==> config.mk <==
export PLATFORM = asap7
export DESIGN_NAME = digit_serial_adder
export DESIGN_NICKNAME = d
export VERILOG_FILES = /design/src/rtl/arith_pkg.sv /design/src/rtl/FullAdder.sv /design/src/rtl/digit_ripple_adder.sv /design/src/rtl/digit_serial_adder.sv
export SDC_FILE = /design/constraint.sdc
export NUM_CORES = 1
export LEC_CHECK = 0
export BUFFER_PORTS_ARGS = -buffer_cell BUFx2_ASAP7_75t_R
export CAP_MARGIN = 20
export CORE_MARGIN = 2
export CORE_UTILIZATION = 30
export CORNER = BC
export DETAILED_ROUTE_END_ITERATION = 16
export PLACE_DENSITY_LB_ADDON = 0.25
export SLEW_MARGIN = 20
export SYNTH_ARGS = -nofsm -noshare
export SYNTH_HDL_FRONTEND = slang
export SYNTH_SLANG_ARGS = --single-unit
==> constraint.sdc <==
# times in ps, capacitances in fF
create_clock -name clk -period 315 [get_ports clk]
set_input_delay 47.25 -clock clk [delete_from_list [all_inputs] [get_ports clk]]
set_output_delay 47.25 -clock clk [all_outputs]
set_load 1 [all_outputs]
==> src/rtl/arith_pkg.sv <==
// arith_pkg
//   Shared definitions for the arithmetic library: FSM state encodings and
//   an elaboration-time check on the digit-serial width/digit pairing.
//   No ports.
package arith_pkg;

  typedef enum logic [1:0] {
    ST_IDLE = 2'd0,
    ST_RUN  = 2'd1,
    ST_DONE = 2'd2
  } state_e;

  // Operand width must split into a whole number of non-empty digits.
  function automatic bit digit_cfg_ok(int width, int digit);
    return (digit >= 1) && (digit <= width) && ((width % digit) == 0);
  endfunction

endpackage

==> src/rtl/FullAdder.sv <==
// FullAdder
//   One-bit full adder, the leaf cell of the digit ripple chain.
//   Ports: a, b, ci (inputs) -> s (sum), co (carry-out).
module FullAdder (
  input  logic a,
  input  logic b,
  input  logic ci,
  output logic s,
  output logic co
);

  assign s  = a ^ b ^ ci;
  assign co = (a & b) | (ci & (a ^ b));

endmodule

==> src/rtl/digit_ripple_adder.sv <==
// digit_ripple_adder
//   Purely combinational DIGIT-bit ripple-carry adder built from FullAdder
//   cells; one digit of the serial datapath.
//   Ports: x, y (DIGIT-bit operands), ci (carry-in)
//          -> s (DIGIT-bit sum), co (carry-out of the top bit).
module digit_ripple_adder #(
  parameter int DIGIT = 4
) (
  input  logic [DIGIT-1:0] x,
  input  logic [DIGIT-1:0] y,
  input  logic             ci,
  output logic [DIGIT-1:0] s,
  output logic             co
);

  logic [DIGIT:0] c;

  assign c[0] = ci;

  for (genvar i = 0; i < DIGIT; i++) begin : g_fa
    FullAdder u_fa (
      .a  (x[i]),
      .b  (y[i]),
      .ci (c[i]),
      .s  (s[i]),
      .co (c[i+1])
    );
  end

  assign co = c[DIGIT];

endmodule

==> src/rtl/digit_serial_adder.sv <==
// digit_serial_adder
//   Multi-cycle adder/subtractor that walks WIDTH-bit operands DIGIT bits
//   per clock through one digit_ripple_adder, carrying between digits in a
//   register. Operands in and results out over valid/ready handshakes; one
//   operation in flight at a time.
//
//   state   | meaning
//   --------+------------------------------------------------------------
//   IDLE    | in_ready=1, waiting for an operand bundle
//   RUN     | one digit per cycle, k = digit index, c = inter-digit carry
//   DONE    | out_valid=1, result and flags held until out_ready
//
//   Ports: clk, rst_n (async, active-low)
//          in_valid/in_ready, a, b, cin, sub   : operand side
//          out_valid/out_ready, sum, cout, ovf, zero : result side
module digit_serial_adder
  import arith_pkg::*;
#(
  parameter int WIDTH = 16,
  parameter int DIGIT = 4
) (
  input  logic             clk,
  input  logic             rst_n,
  input  logic             in_valid,
  output logic             in_ready,
  input  logic [WIDTH-1:0] a,
  input  logic [WIDTH-1:0] b,
  input  logic             cin,
  input  logic             sub,
  output logic             out_valid,
  input  logic             out_ready,
  output logic [WIDTH-1:0] sum,
  output logic             cout,
  output logic             ovf,
  output logic             zero
);

  localparam int NDIG = WIDTH / DIGIT;
  localparam int KW   = $clog2(NDIG + 1);
  localparam int MSB  = WIDTH - 1;
  localparam logic [WIDTH-1:0] DIG_MASK = WIDTH'({DIGIT{1'b1}});

  if (!digit_cfg_ok(WIDTH, DIGIT)) begin : g_bad_cfg
    $error("digit_serial_adder: WIDTH must be a multiple of DIGIT and DIGIT >= 1");
  end

  state_e           state_q;
  logic [KW-1:0]    k_q;
  logic [WIDTH-1:0] a_q;
  logic [WIDTH-1:0] b_q;       // already inverted for subtract
  logic             c_q;
  logic [WIDTH-1:0] sum_q;
  logic             in_ready_q;
  logic             out_valid_q;

  logic [31:0]      base_d;
  logic [DIGIT-1:0] dig_a_d;
  logic [DIGIT-1:0] dig_b_d;
  logic [DIGIT-1:0] dig_s_d;
  logic             dig_co_d;
  logic [WIDTH-1:0] sum_d;
  logic             last_dig_d;

  // Digit selection by shifting keeps the index arithmetic width-clean for
  // every WIDTH/DIGIT pairing, including the single-digit case.
  assign base_d  = 32'(k_q) * 32'(DIGIT);
  assign dig_a_d = DIGIT'(a_q >> base_d);
  assign dig_b_d = DIGIT'(b_q >> base_d);
  assign sum_d   = (sum_q & ~(DIG_MASK << base_d)) | (WIDTH'(dig_s_d) << base_d);
  assign last_dig_d = (k_q == KW'(NDIG - 1));

  digit_ripple_adder #(
    .DIGIT (DIGIT)
  ) u_ripple (
    .x  (dig_a_d),
    .y  (dig_b_d),
    .ci (c_q),
    .s  (dig_s_d),
    .co (dig_co_d)
  );

  always_ff @(posedge clk or negedge rst_n) begin
    if (!rst_n) begin
      state_q     <= ST_IDLE;
      k_q         <= '0;
      a_q         <= '0;
      b_q         <= '0;
      c_q         <= 1'b0;
      sum_q       <= '0;
      in_ready_q  <= 1'b1;
      out_valid_q <= 1'b0;
    end else begin
      case (state_q)
        ST_IDLE: begin
          if (in_valid && in_ready_q) begin
            a_q        <= a;
            b_q        <= sub ? ~b : b;
            // Inverted borrow-in as carry-in: a + ~b + ~cin = a - b - cin.
            c_q        <= sub ? ~cin : cin;
            k_q        <= '0;
            state_q    <= ST_RUN;
            in_ready_q <= 1'b0;
          end
        end
        ST_RUN: begin
          sum_q <= sum_d;
          c_q   <= dig_co_d;
          k_q   <= k_q + KW'(1);
          if (last_dig_d) begin
            state_q     <= ST_DONE;
            out_valid_q <= 1'b1;
          end
        end
        ST_DONE: begin
          if (out_ready) begin
            state_q     <= ST_IDLE;
            out_valid_q <= 1'b0;
            in_ready_q  <= 1'b1;
          end
        end
        default: begin
          state_q     <= ST_IDLE;
          out_valid_q <= 1'b0;
          in_ready_q  <= 1'b1;
        end
      endcase
    end
  end

  assign in_ready  = in_ready_q;
  assign out_valid = out_valid_q;
  assign sum       = sum_q;
  assign cout      = c_q;
  assign ovf       = (a_q[MSB] == b_q[MSB]) && (sum_q[MSB] != a_q[MSB]);
  assign zero      = ~|sum_q;

endmodule
Word-level counts from Yosys, hierarchy flattened
Cells that the tools add are included.

Flip-flop bits (word level): 56. Output and inout bits: 21.

Add/sub/neg operators: 1. Equal/unequal tests: 8. Shift operators: 4. Mux-type cells: 16. Bitwise logic cells: 27. Reductions and logical operators: 11.

Operators by type and width (number): 16-bit inverter (2); 16-bit by 5-bit >> shifter with 4-bit output (2); 16-bit AND (1); 16-bit two-way mux (1); 16-bit OR (1); 16-bit OR reduction (1); 4-bit by 5-bit << shifter with 16-bit output (1); 4-bit by 5-bit << shifter with 16-bit output, first input constant (1); 3-bit AND reduction (3); 1-bit AND (8); 1-bit XOR (8); 1-bit two-way mux (6); 2-bit two-way mux (3); 2-bit != test, second input constant (3); 1-bit one-hot mux with 3 select lines (2); 2-bit one-hot mux with 3 select lines (1); 3-bit one-hot mux with 2 select lines (1); 1-bit OR (4); 2-bit AND reduction (2); 3-bit by 1-bit adder with 3-bit output, second input constant (1); 3-bit by 2-bit equality test with 1-bit output, second input constant (1); 3-bit two-way mux (1); 1-bit inverter (3); 2-bit by 1-bit equality test with 1-bit output, second input constant (1); 8 further kinds (9).

Longest topological paths before layout
Gate-level depths: netlist (run 1).

Depth in word-level cells: 11. Gate-level depth with buffers: 11.

Hierarchy
From an unflattened synthesis (run 1), not the netlist that was laid out.

Cells, all modules: 318. Area total of the unflattened synthesis: 46.146 µm².

By module, submodules not included: digit_serial_adder (instances 1, cells each 306, area an instance 44.746 µm², seq. area each 21.228 µm²); FullAdder (instances 4, cells each 3, area an instance 0.350 µm², seq. area each 0.000 µm²).

Worst setup path after synthesis (run 1)
OpenSTA, ideal clock, no wires.

Kind: register -> register. From: register k_q[1]. To: register sum_q[11], in the netlist sum[11]. Setup time: 14.7 ps. Arrival: 291.3 ps. Data required time: 300.3 ps. Path slack: 8.9 ps. Stages on the path, launching flop included: 12. Path buffers: 2. Cell sequence: DFFASRHQNx1 BUFx3 BUFx2 OA211x2 OA21x2 FAx1 FAx1 INVx1 FAx1 INVx1 FAx1 OA21x2.

Word-level cells in the longest chain between the ends: 11. Elaborated cells between the ends (all ways): 21. Those cells by class: shift (4); bitwise (17).

Ends and longest elaborated chain: from (decl) (line digit_serial_adder.sv:48) `logic [KW-1:0] k_q;`; from (signal assigned) (line digit_serial_adder.sv:108) `k_q <= k_q + KW'(1);`; 16-bit by 5-bit >> shifter with 4-bit output, on equally long branches (line digit_serial_adder.sv:67, digit_serial_adder.sv:68); 1-bit XOR (line FullAdder.sv:13) `assign co = (a & b) | (ci & (a ^ b));`; 1-bit AND (line FullAdder.sv:13); 1-bit OR (line FullAdder.sv:13); 1-bit AND (line FullAdder.sv:13); 1-bit OR (line FullAdder.sv:13); 1-bit AND (line FullAdder.sv:13); 1-bit OR (line FullAdder.sv:13); 1-bit XOR (line FullAdder.sv:12) `assign s = a ^ b ^ ci;`; 4-bit by 5-bit << shifter with 16-bit output (line digit_serial_adder.sv:69) `assign sum_d = (sum_q & ~(DIG_MASK << base_d)) | (WIDTH'(dig_s_d) << base_d);`; 16-bit OR (*) (line digit_serial_adder.sv:69); to (signal assigned) (line digit_serial_adder.sv:106) `sum_q <= sum_d;`; to (decl) (line digit_serial_adder.sv:52) `logic [WIDTH-1:0] sum_q;`.

Every way passes the cells marked *; elsewhere a longest branch is shown, timed or not. A chain may end at the register's enable or synchronous reset.

Worst setup path in the final report (run 1)
From: register k_q[1]. To: register sum_q[7], in the netlist sum[7].

Same word-level chain as after synthesis.

==> metrics.md, run 1 <==
| Metric | Value |
|---|---|
| Max-cap violations | 0 |
| Most utilized layer in the global route result | M2 |
| Initial DRC count | 62 |
| CTS tree | done |
| Via count | roughly 3.0k |
| R2R cell count | 11 |
| Post-Syn Instances | 317 |
| Starting Density | between 30% and 40% |
| First-pass GRT wire length | 1470 um |
| Fmax | roughly 3.5 GHz |
| DP Wirelength | between 700 and 800 um |
| Critical Path Sink Type | register |
| Vias in the first global route | approximately 2.9k |
| Share of the synthesized area in the top cell type | around 46% |
| Routed WL | 925 um |
| Post-CTS resize count | 0 |
| Clock Sink Count | 56 |
| Die H | between 15 and 20 um |
| Most common cell in the netlist | DFFASRHQNx1 |
| Hold_buf cts | 0 |
| Async set or reset register ratio after synthesis | 100.0% |
| Clock slew at reported path FFs | about 22 ps |
| Critical Path Source Type | register |
| Vias per inst | 5.739 |
| Pin count of the biggest net entering global routing | 42 |
| Longest Clk Path Bufs | 2 |
| GPL Wtd Cong | approximately 0.55 |
| Final cycle utilization of the critical path | between 90 and 100% |
| Die area | between 200 and 300 um^2 |
| Most used DFF post-synth | DFFASRHQNx1 |
| Endpoints failing hold | 0 |
| Hold path depth | 2 |
| Hold/Removal Path Class | input pin to register |
| Synthesized area per cell | between 0.1 and 0.15 um^2 |
| Worst r2r src | k_q[1] |
| Post-synthesis cell type count | 29 |
| Slew Viols, Final | 0 |
| Die W | between 15 and 20 um |
| Lkg Pwr | about 26 nW |
| Synth area leaders | DFFASRHQNx1 (46%), NAND2x1 (9.4%), OA21x2 (7.4%), AO21x1 (4.4%), INVx1 (4.2%) |
| Reg2reg end | sum[7] |
| R2R setup slack | approximately 25 ps |
| Num rows | 45 |
| Clock Latency Late Sink | ~44 ps |
| Synthesized flop and latch total | between 50 and 60 |
| Layout Utilization | a little under two fifths |
| Slew margin rel. | 56.84% |
| Final setup viols | 0 |
| Cell Pwr Density | between 20,000 and 30,000 nW/um^2 |
| Worst setup path class | register to register |
| GRT M2 Usage | a little under a tenth |
| Fraction of layout cells with a size suffix above 1 | a little over a third |
| Area Overhead vs Synth | 19.51% |
| Hold endpoint | a_q[0] |
| Fin Setup TNS | 0 ps |
| Most frequent cells after synthesis | DFFASRHQNx1 (56), NAND2x1 (49), INVx1 (44) |
| Drt first pass iters | 2 |
| Grt M4 use | slightly below 2% |
| WL per Instance | between 1.5 and 2 um |
| Final period demand of the worst path | ~290 ps |
| I/O Pins | 59 |
| Total grt overflow | 0 |
| Worst clock skew | between 2 and 3 ps |
| Status | completed |
| # diodes | 0 |
| Fillers | ~780 |
| DRC errors left | 0 |
| Nets | around 470 |
| Crit path max fanout | 11 |
| CTS root buf | BUFx4 |
| M3 GRT Util | under 10% |
| Netlist Area Pre-Place | 45.81 um^2 |
| Yosys top cell by area | DFFASRHQNx1 |
| VDD IR max | just over 6 mV |
| H-tree depth | 2 |
| Core area | 148.9 um^2 |
| RSZ-0062 raised after global routing | no |
| Worst path arrival time | between 300 and 400 ps |
| Sequential-to-total area share from yosys stat | 46.34% |
| Hold wc startpoint | a[0] |
| Inserted Clock Buffers | 5 |
| Input/output buffers | between 50 and 60 |
| Worst-Margin Slew | roughly 140 ps |
| Yosys warning count | 1 |
| All-layer global routing usage | under 10% |
| Worst path required time | 346 ps |
| Routed Antenna Nets | 0 |
==> cells by family after synthesis <==
family / after synthesis / share of synthesized area [%]
simple gates: 88 / 17.57
compound gates: 84 / 19.13
buf+inv: 67 / 9.134
flops: 56 / 46.34
xor+xnor: 17 / 5.952
fa+ha+maj: 4 / 1.782
other cells: 1 / 0.09548
==> layout by cell type (no fill, tap or decap) <==
master,instances
BUFx2,59
DFFASRHQNx1,56
TIEHIx1,56
NAND2x1,49
INVx1,44
OA21x2,33
AO21x1,23
OA211x2,16
NOR2x1,12
BUFx3,11
AND2x2,10
XOR2x2,9
XNOR2x2,8
OAI21x1,6
OR3x1,5
BUFx4,5
AND4x1,4
OR4x1,4
FAx1,4
AND3x1,2
AO32x1,2
OAI22x1,2
INVx2,1
AND5x1,1
INVx5,1
OA222x2,1
AND5x2,1
AOI21x1,1
BUFx12,1
==> layer usage <==
metal / share of wire [%] / wire (um)
M2: 42 / 386
M3: 46 / 423
M4: 8.2 / 76
M5: 4.2 / 39
M6: 0 / 0
M7: 0 / 0
==> power by group <==
group          internal [W]  switching, W
clock             0.0000639     0.0000809
sequential         0.000453      0.000110
combinational      0.000443      0.000409
total              0.000960      0.000600
==> how the worst max path moves through the flow <==
stage,from,endpoint,cells after the start
after floorplan,k_q[1],sum[11],11
after global placement,k_q[1],sum[7],10
after detailed placement,k_q[1],sum[7],10
after CTS,k_q[1],sum[7],10
after global routing,k_q[1],sum[15],11
final,k_q[1],sum[7],11
==> state kept, by name, summed over array words and instances, names as in the netlist <==
register   count
a_q           16
b_q           16
cout           1
in_ready       1
k_q            3
out_valid      1
state_q        2
sum           16
==> critical path, cell delays in order (launching register included) <==
cell         delay (ps)
DFFASRHQNx1          70
NAND2x1              18
OA211x2              21
OA21x2               19
FAx1                 18
FAx1                 20
INVx1                12
FAx1                 17
INVx1                14
FAx1                 30
BUFx3                19
OA21x2               16
==> metrics by stage <==
stage                     instance area (um^2)  hold slack, ps  std cells  power, W  setup WS (ps)
after floorplan                          48.22           21.46        372  0.001214          8.906
after global placement                   53.84           47.66        509  0.001403          16.75
after detailed placement                 53.84           48.01        509  0.001408          10.57
after CTS                                54.66           11.17        516  0.001549          7.227
after global routing                     54.75           9.981        517  0.001627          11.79
final                                    54.75           12.70        517  0.001560          25.25
==> what timing repair did <==
item | in CTS | in global routing
hold endpoints to repair | 0 | 0
setup buffers | 0 | 1
setup endpoints to repair | 0 | 4
==> area by class of cell <==
cell class	count	area, um^2	share of cell area [%]
Sequential cell	56	21.23	38.78
Multi-Input combinational cell	193	20.35	37.18
Timing Repair Buffer	69	5.190	9.481
Tap cell	90	2.624	4.794
Tie cell	56	2.449	4.474
Inverter	46	2.085	3.808
Clock buffer	7	0.8165	1.491
Power figures use the tool's default switching activity.
==> run 2, diff against run 1 <==
- ABC_AREA: not set -> 1
- CORE_UTILIZATION: 30 -> 50
==> run 2 against run 1 <==
Sequential power grew 3%. Via count grew 3.7%. Combinational power grew 46%. Synthesized cell count shrank 0.32%. Flip-flop and latch count is the same. Die area shrank 29%. Total power grew 26%. Sequential share of layout area shrank 2.2 points. Clock-buffer cell count shrank 1. Routed wire length shrank 5.5%. Final area grew 5.9%. Critical path type unchanged. Largest cell class is now multi-input gates. Largest power group unchanged.
==> metrics.md, run 2 <==
| Metric | Value |
|---|---|
| Status | completed |
| Seq pwr share | 29.5% |
| Commonest non-fill, non-tap cells in the layout | BUFx2 (63), DFFASRHQNx1 (56), TIEHIx1 (56) |
| Slew margin rel. | about two thirds |
| First-pass GRT wire length | ~1400 um |
| Worst r2r src | k_q[1] |
| Logic gate share of total power | 63.3% |
| M4 routed WL | 67 um |
| Via count | 3,078 |
| Crit path from | k_q[1] |
| Fin Setup TNS | 0 ps |
| Inserted Clock Buffers | 5 |
| Final period demand of the worst path | 302.5 ps |
| Yosys warning count | 1 |
| CTS root buf | BUFx2 |
| Worst path bufs/invs | 5 |
| Final setup viols | 0 |
| Clock Latency Late Sink | 46 ps |
| Die area | roughly 190 um^2 |
| # diodes | 0 |
| Starting Density | a little over half |
| CP max-delay cell | DFFASRHQNx1 |
| Hold/Removal Path Class | input pin to register |
| CTS tree | done |
| Clock Sink Count | 56 |
| Total power draw | 0.001962 W |
| Area Overhead vs Synth | 20.96% |
| Max-cap violations | 0 |
| Share of the synthesized area in the top cell type | between 40 and 50% |
| Clk pwr share | between 7 and 8% |
| Non-Filler Instances | around 520 |
| Worst clock skew | ~5.9 ps |
| Most used DFF post-synth | DFFASRHQNx1 |
| All-layer global routing usage | around 5.6% |
| Async set or reset register ratio after synthesis | between 90% and 100% |
| Critical Path Sink Type | register |
| Cell family with most CP delay | adder cells |
| Core area | approximately 92 um^2 |
| Netlist Area Pre-Place | 47.94 um^2 |
| Fillers | about 510 |
| Fraction of layout cells with a size suffix above 1 | 35.73% |
| Hold_buf cts | 0 |
| Vias in the first global route | about 2.9k |
| Nets | between 400 and 500 |
| Critical Path Source Type | register |
| Sequential-to-total area share from yosys stat | between 40% and 50% |
| Worst path required time | ~350 ps |
| GPL Wtd Cong | around 0.55 |
| Total grt overflow | 0 |
| Worst setup path class | register to register |
| Internal power | 0.001056 W |
| Input/output buffers | 58 |
| # placed instances | slightly above 500 |
| Routed WL | ~870 um |
| DP Wirelength | slightly above 700 um |
| Longest Clk Path Bufs | 2 |
| Final setup margin | 12.54 ps |
| Fmax | 3.306 GHz |
| Die W | 13.79 um |
| M2 WL | between 300 and 400 um |
| Most common cell after layout, fill and taps aside | BUFx2 |
| Final cycle utilization of the critical path | 96.02% |
| Pin count of the biggest net entering global routing | 52 |
| Num rows | 35 |
| Most frequent cells after synthesis | DFFASRHQNx1 (56), NAND2x1 (52), OA21x2 (38) |
| WL per Instance | 1.697 um |
| Synthesized area per cell | 0.1517 um^2 |
| Hold wc startpoint | a[12] |
| Largest stage delay on the critical path | ~56 ps |
| Vias per inst | between 5 and 6 |
| Routed Antenna Nets | 0 |
| Drt first pass iters | 3 |
| Layout Utilization | between 60% and 70% |
| Synth area leaders | DFFASRHQNx1 (44%), NAND2x1 (9.5%), OA21x2 (8.1%), XOR2x2 (5.4%), NAND3x1 (3.7%) |
| Post-CTS setup buffers | 1 |
| Yosys top cell by area | DFFASRHQNx1 |
| Post-synthesis cell type count | 29 |
| VDD IR max | around 12 mV |
| Clock slew at reported path FFs | a little over 40 ps |
| Most frequent CP cell | FAx1 |
| Dpl ws | -26.53 ps |
| I/O Pins | 59 |
| Most common cell in the netlist | DFFASRHQNx1 |
| Cell Pwr Density | between 30,000 and 40,000 nW/um^2 |
| M3 WL | 444 um |
| Post-CTS resize count | 0 |
| Post-Syn Instances | 316 |
| Die H | roughly 14 um |
| Lkg Pwr | roughly 29 nW |
| Synthesized flop and latch total | 56 |
| Worst-Margin Slew | 107.8 ps |
| Worst path arrival time | about 330 ps |
| Switching share of power | a little under half |
| Cells along the critical path | BUFx6f -> NAND2x2 -> INVx1 -> AOI22x1 -> AOI21x1 -> FAx1 -> FAx1 -> INVx1 -> FAx1 -> INVx1 -> FAx1 -> BUFx3 -> NOR3x1 -> NOR2x1 |
| Initial DRC count | 73 |
| H-tree depth | 2 |
| Endpoints failing hold | 0 |
| RSZ-0062 raised after global routing | no |
| Crit path max fanout | 4 |
| Slew Viols, Final | 0 |
| Net Switching | about 0.00091 W |
| DRC errors left | 0 |
==> run 2: per-layer routing <==
layer | track usage [%] | part of all wire [%]
M4 | 2.317 | 7.7
M5 | 1.510 | 3.1
M2 | 12.09 | 38
M7 | 0 | 0
M6 | 0 | 0
M3 | 11.43 | 51
==> run 2: path summary, 6_finish.rpt <==
| check | endpoint | slack [ps] | depth (start not counted) |
|---|---|---|---|
| min | a_q[12] | 11 | 2 |
| max | sum[15] | 13 | 14 |
| min reg2reg | out_valid | 39 | 1 |
| min in group asynchronous | sum[8] | 11 | 1 |
| max in group asynchronous | b_q[15] | 231 | 2 |
| max reg2reg | sum[15] | 13 | 14 |
==> run 2: power by group through the flow <==
stage	combinational, W	sequential, W	clock (W)
2_1_floorplan	0.00103	0.000579	0
3_3_place_gp	0.00120	0.000588	0
3_5_place_dp	0.00122	0.000589	0
4_1_cts	0.00125	0.000580	0.000142
5_1_grt	0.00130	0.000589	0.000150
6_report	0.00124	0.000579	0.000141
==> run 2: layout make-up <==
type,instances,area (um^2),area share (%)
clock buffer,6,0.5978,1.031
tap,70,2.041,3.520
tie,56,2.449,4.224
multi-input combinational,201,23.01,39.68
clock inverter,2,0.2041,0.3520
timing repair buffer,83,6.590,11.37
inverter,41,1.866,3.219
sequential,56,21.23,36.61
==> run 2: cell families after synthesis <==
| kind of cell | share of synthesized area [%] |
|---|---|
| flip-flops | 44.28 |
| XOR/XNOR | 5.687 |
| adder cells (fa/ha/maj) | 1.703 |
| other | 0.09124 |
| buffers and inverters | 7.877 |
| AO/OA/AOI/OAI | 19.40 |
| AND/OR/NAND/NOR | 20.95 |
==> run 2: metrics by stage <==
step	cell area (um^2)	hold slack, ps
6_report	57.98	11.13
5_1_grt	57.98	7.896
4_1_cts	57.98	11.17
3_5_place_dp	57.10	38.65
3_3_place_gp	57.10	38.32
2_1_floorplan	50.46	21.46
==> run 3, diff against run 2 <==
- CORE_UTILIZATION: 50 -> 42
- SYNTH_HIERARCHICAL: not set -> 1
- SYNTH_MINIMUM_KEEP_SIZE: not set -> 0
==> run 3 against run 2 <==
Highest routed layer unchanged. Hold slack lost 0.55 ps. Largest cell class unchanged. Routed wire length grew 17%. Total power is 0.78% higher. Via count grew 13%. Worst setup slack got worse by 7.1 ps. Flip-flop and latch count unchanged. Synthesized cell count is 19% higher.
==> metrics.md, run 3 <==
| Metric | Value |
|---|---|
| Fillers | 677 |
| Final cycle utilization of the critical path | 98.27% |
| Share of the synthesized area in the top cell type | roughly two fifths |
| Layout Utilization | 50.83% |
| Clock slew at reported path FFs | 22 ps |
| Clock Latency Late Sink | around 45 ps |
| Area Overhead vs Synth | 18.09% |
| Fraction of layout cells with a size suffix above 1 | between 20% and 30% |
| Routed WL | just over 1000 um |
| # placed instances | about 560 |
| Critical Path Sink Type | register |
| Final setup viols | 0 |
| Post-synthesis cell type count | 25 |
| Die area | 232.9 um^2 |
| Synth area leaders | DFFASRHQNx1 (40%), OAI21x1 (11%), NOR2x1 (10%), AO21x1 (5.4%), AOI21x1 (4.8%) |
| Post-CTS resize count | 0 |
| Most common cell in the netlist | NOR2x1 |
| Total grt overflow | 0 |
| Input/output buffers | 58 |
| M2 WL | about 400 um |
| Slew Viols, Final | 0 |
| Netlist Area Pre-Place | between 50 and 60 um^2 |
| Worst-Margin Slew | roughly 120 ps |
| Final period demand of the worst path | 309.6 ps |
| Lkg Pwr | 28.04 nW |
| Hold_buf cts | 0 |
| Fmax | between 3 and 4 GHz |
| Internal power | 0.0009814 W |
| Vias in the first global route | approximately 3.3k |
| R2R cell count | 15 |
| DRC errors left | 0 |
| Yosys warning count | 37 |
| Worst setup path class | register to register |
| Logic gate share of total power | 63.9% |
| Status | completed |
| Total power draw | between 0.0015 and 0.002 W |
| Fin Setup TNS | 0 ps |
| Vias per inst | 6.024 |
| I/O Pins | 59 |
| Most frequent cells after synthesis | NOR2x1 (62), DFFASRHQNx1 (56), OAI21x1 (49) |
| Clock Sink Count | 56 |
| # diodes | 0 |
| Clk pwr share | under 10% |
| Worst clock skew | about 3.2 ps |
| GPL Wtd Cong | between 0.5 and 0.6 |
| Commonest non-fill, non-tap cells in the layout | NOR2x1 (61), BUFx2 (60), DFFASRHQNx1 (56), TIEHIx1 (56), OAI21x1 (49) |
| WL per Instance | roughly 1.8 um |
| All-layer global routing usage | 5.591% |
| Synthesized flop and latch total | 56 |
| Num rows | between 40 and 50 |
| CTS root buf | BUFx4 |
| RSZ-0062 raised after global routing | yes |
| Net Switching | roughly 0.0010 W |
| Die W | around 15 um |
| Post-Syn Instances | 376 |
| Worst path arrival time | around 340 ps |
| M3 WL | between 400 and 500 um |
| H-tree depth | 2 |
| Hold slack | roughly 11 ps |
| Cell Pwr Density | 31,430 nW/um^2 |
| Seq pwr share | 29.0% |
| Non-Filler Instances | 576 |
| CTS tree | done |
| Yosys top cell by area | DFFASRHQNx1 |
| Slew margin rel. | just over 60% |
| Initial DRC count | 66 |
| Most common cell after layout, fill and taps aside | NOR2x1 |
| Endpoints failing hold | 0 |
| Die H | between 15 and 20 um |
| Switching share of power | 50.36% |
| Longest Clk Path Bufs | 2 |
| Async set or reset register ratio after synthesis | 100.0% |
| Starting Density | a little over two fifths |
| Inserted Clock Buffers | 5 |
| First-pass GRT wire length | 1687 um |
| Synthesized area per cell | roughly 0.14 um^2 |
| Pin count of the biggest net entering global routing | 32 |
| Sequential-to-total area share from yosys stat | ~40% |
| Max-cap violations | 0 |
| Critical Path Source Type | register |
| Worst path required time | ~350 ps |
| Via count | ~3.5k |
| DP Wirelength | 830.9 um |
| VDD IR max | around 12 mV |
| Core area | ~120 um^2 |
| M4 routed WL | 84 um |
| Hold/Removal Path Class | input pin to register |
| Hold path depth | 3 |
| Most used DFF post-synth | DFFASRHQNx1 |
| Routed Antenna Nets | 0 |
| Nets | 535 |
| Crit path max fanout | 6 |
| Drt first pass iters | 4 |
## run 3: cell count changes after synthesis, moves of 18 or more
cell / delta
NAND2x1: -31
NOR2x1: +48
AO21x1: +19
AOI21x1: +18
OAI21x1: +37
OA21x2: -37
## run 3: cells by family (layout without fill, tap and decap cells)
| group | after synthesis | in the layout | share of synthesized area (%) |
|---|---|---|---|
| simple gates | 115 | 115 | 22.80 |
| fa+ha+maj | 4 | 4 | 1.533 |
| buf+inv | 78 | 141 | 9.444 |
| flops | 56 | 56 | 39.86 |
| compound gates | 105 | 105 | 21.16 |
| xor+xnor | 17 | 17 | 5.119 |
| other cells | 1 | 56 | 0.08212 |
## run 3: worst max-delay path: stages, from the launching register on
cell         delay, ps
DFFASRHQNx1         50
INVx2               17
NAND2x2             18
NOR2x1              12
NOR2x1              10
AOI21x1             10
FAx1                24
INVx3                8
FAx1                22
INVx3                8
FAx1                22
INVx3                9
FAx1                44
INVx3               18
NOR3x1              14
NOR2x1              10
## run 3: path summary, 6_finish.rpt
| path | start | to | slack [ps] |
|---|---|---|---|
| max | k_q[0] | sum[11] | 5 |
| min | a[12] | a_q[12] | 11 |
| max reg2reg | k_q[0] | sum[11] | 5 |
| min reg2reg | out_valid | out_valid | 39 |
| max in group asynchronous | rst_n | b_q[8] | 229 |
| min in group asynchronous | rst_n | sum[5] | 13 |
## run 3: per-layer routing
metal	GRT usage [%]	vias up	share of wire, %
M1	-	1347	-
M2	12.17	1923	39
M5	1.836	0	4.4
M6	0	0	0
M3	11.25	160	49
M4	1.998	40	8.2
M7	0	-	0
## run 3: metrics by stage
step	instance area [um^2]	worst slack (ps)
after floorplan	55.91	-10.78
after global placement	61.40	1.657
after detailed placement	61.40	-3.189
after CTS	62.58	0.8455
after global routing	62.90	-5.299
final	62.90	5.435
## run 3: cell type report
class                           instances  area (um^2)  area share, %
Tap cell                               82        2.391          3.802
Inverter                               54        2.683          4.265
Multi-Input combinational cell        241        27.08          43.05
Sequential cell                        56        21.23          33.75
Clock buffer                            8       0.8311          1.321
Tie cell                               56        2.449          3.894
Timing Repair Buffer                   79        6.240          9.921
## run 3: power groups by stage
stage / logic, W / registers [W] / clock network [W]
2_1_floorplan: 0.00117 / 0.000562 / 0
3_3_place_gp: 0.00123 / 0.000588 / 0
3_5_place_dp: 0.00124 / 0.000588 / 0
4_1_cts: 0.00126 / 0.000579 / 0.000143
5_1_grt: 0.00133 / 0.000583 / 0.000150
6_report: 0.00126 / 0.000573 / 0.000141
## run 3: repair_timing
item | CTS | global route
endpoints found under the setup margin | 4 | 4
pin swaps | 4 | 1
setup buffers | 4 | 3
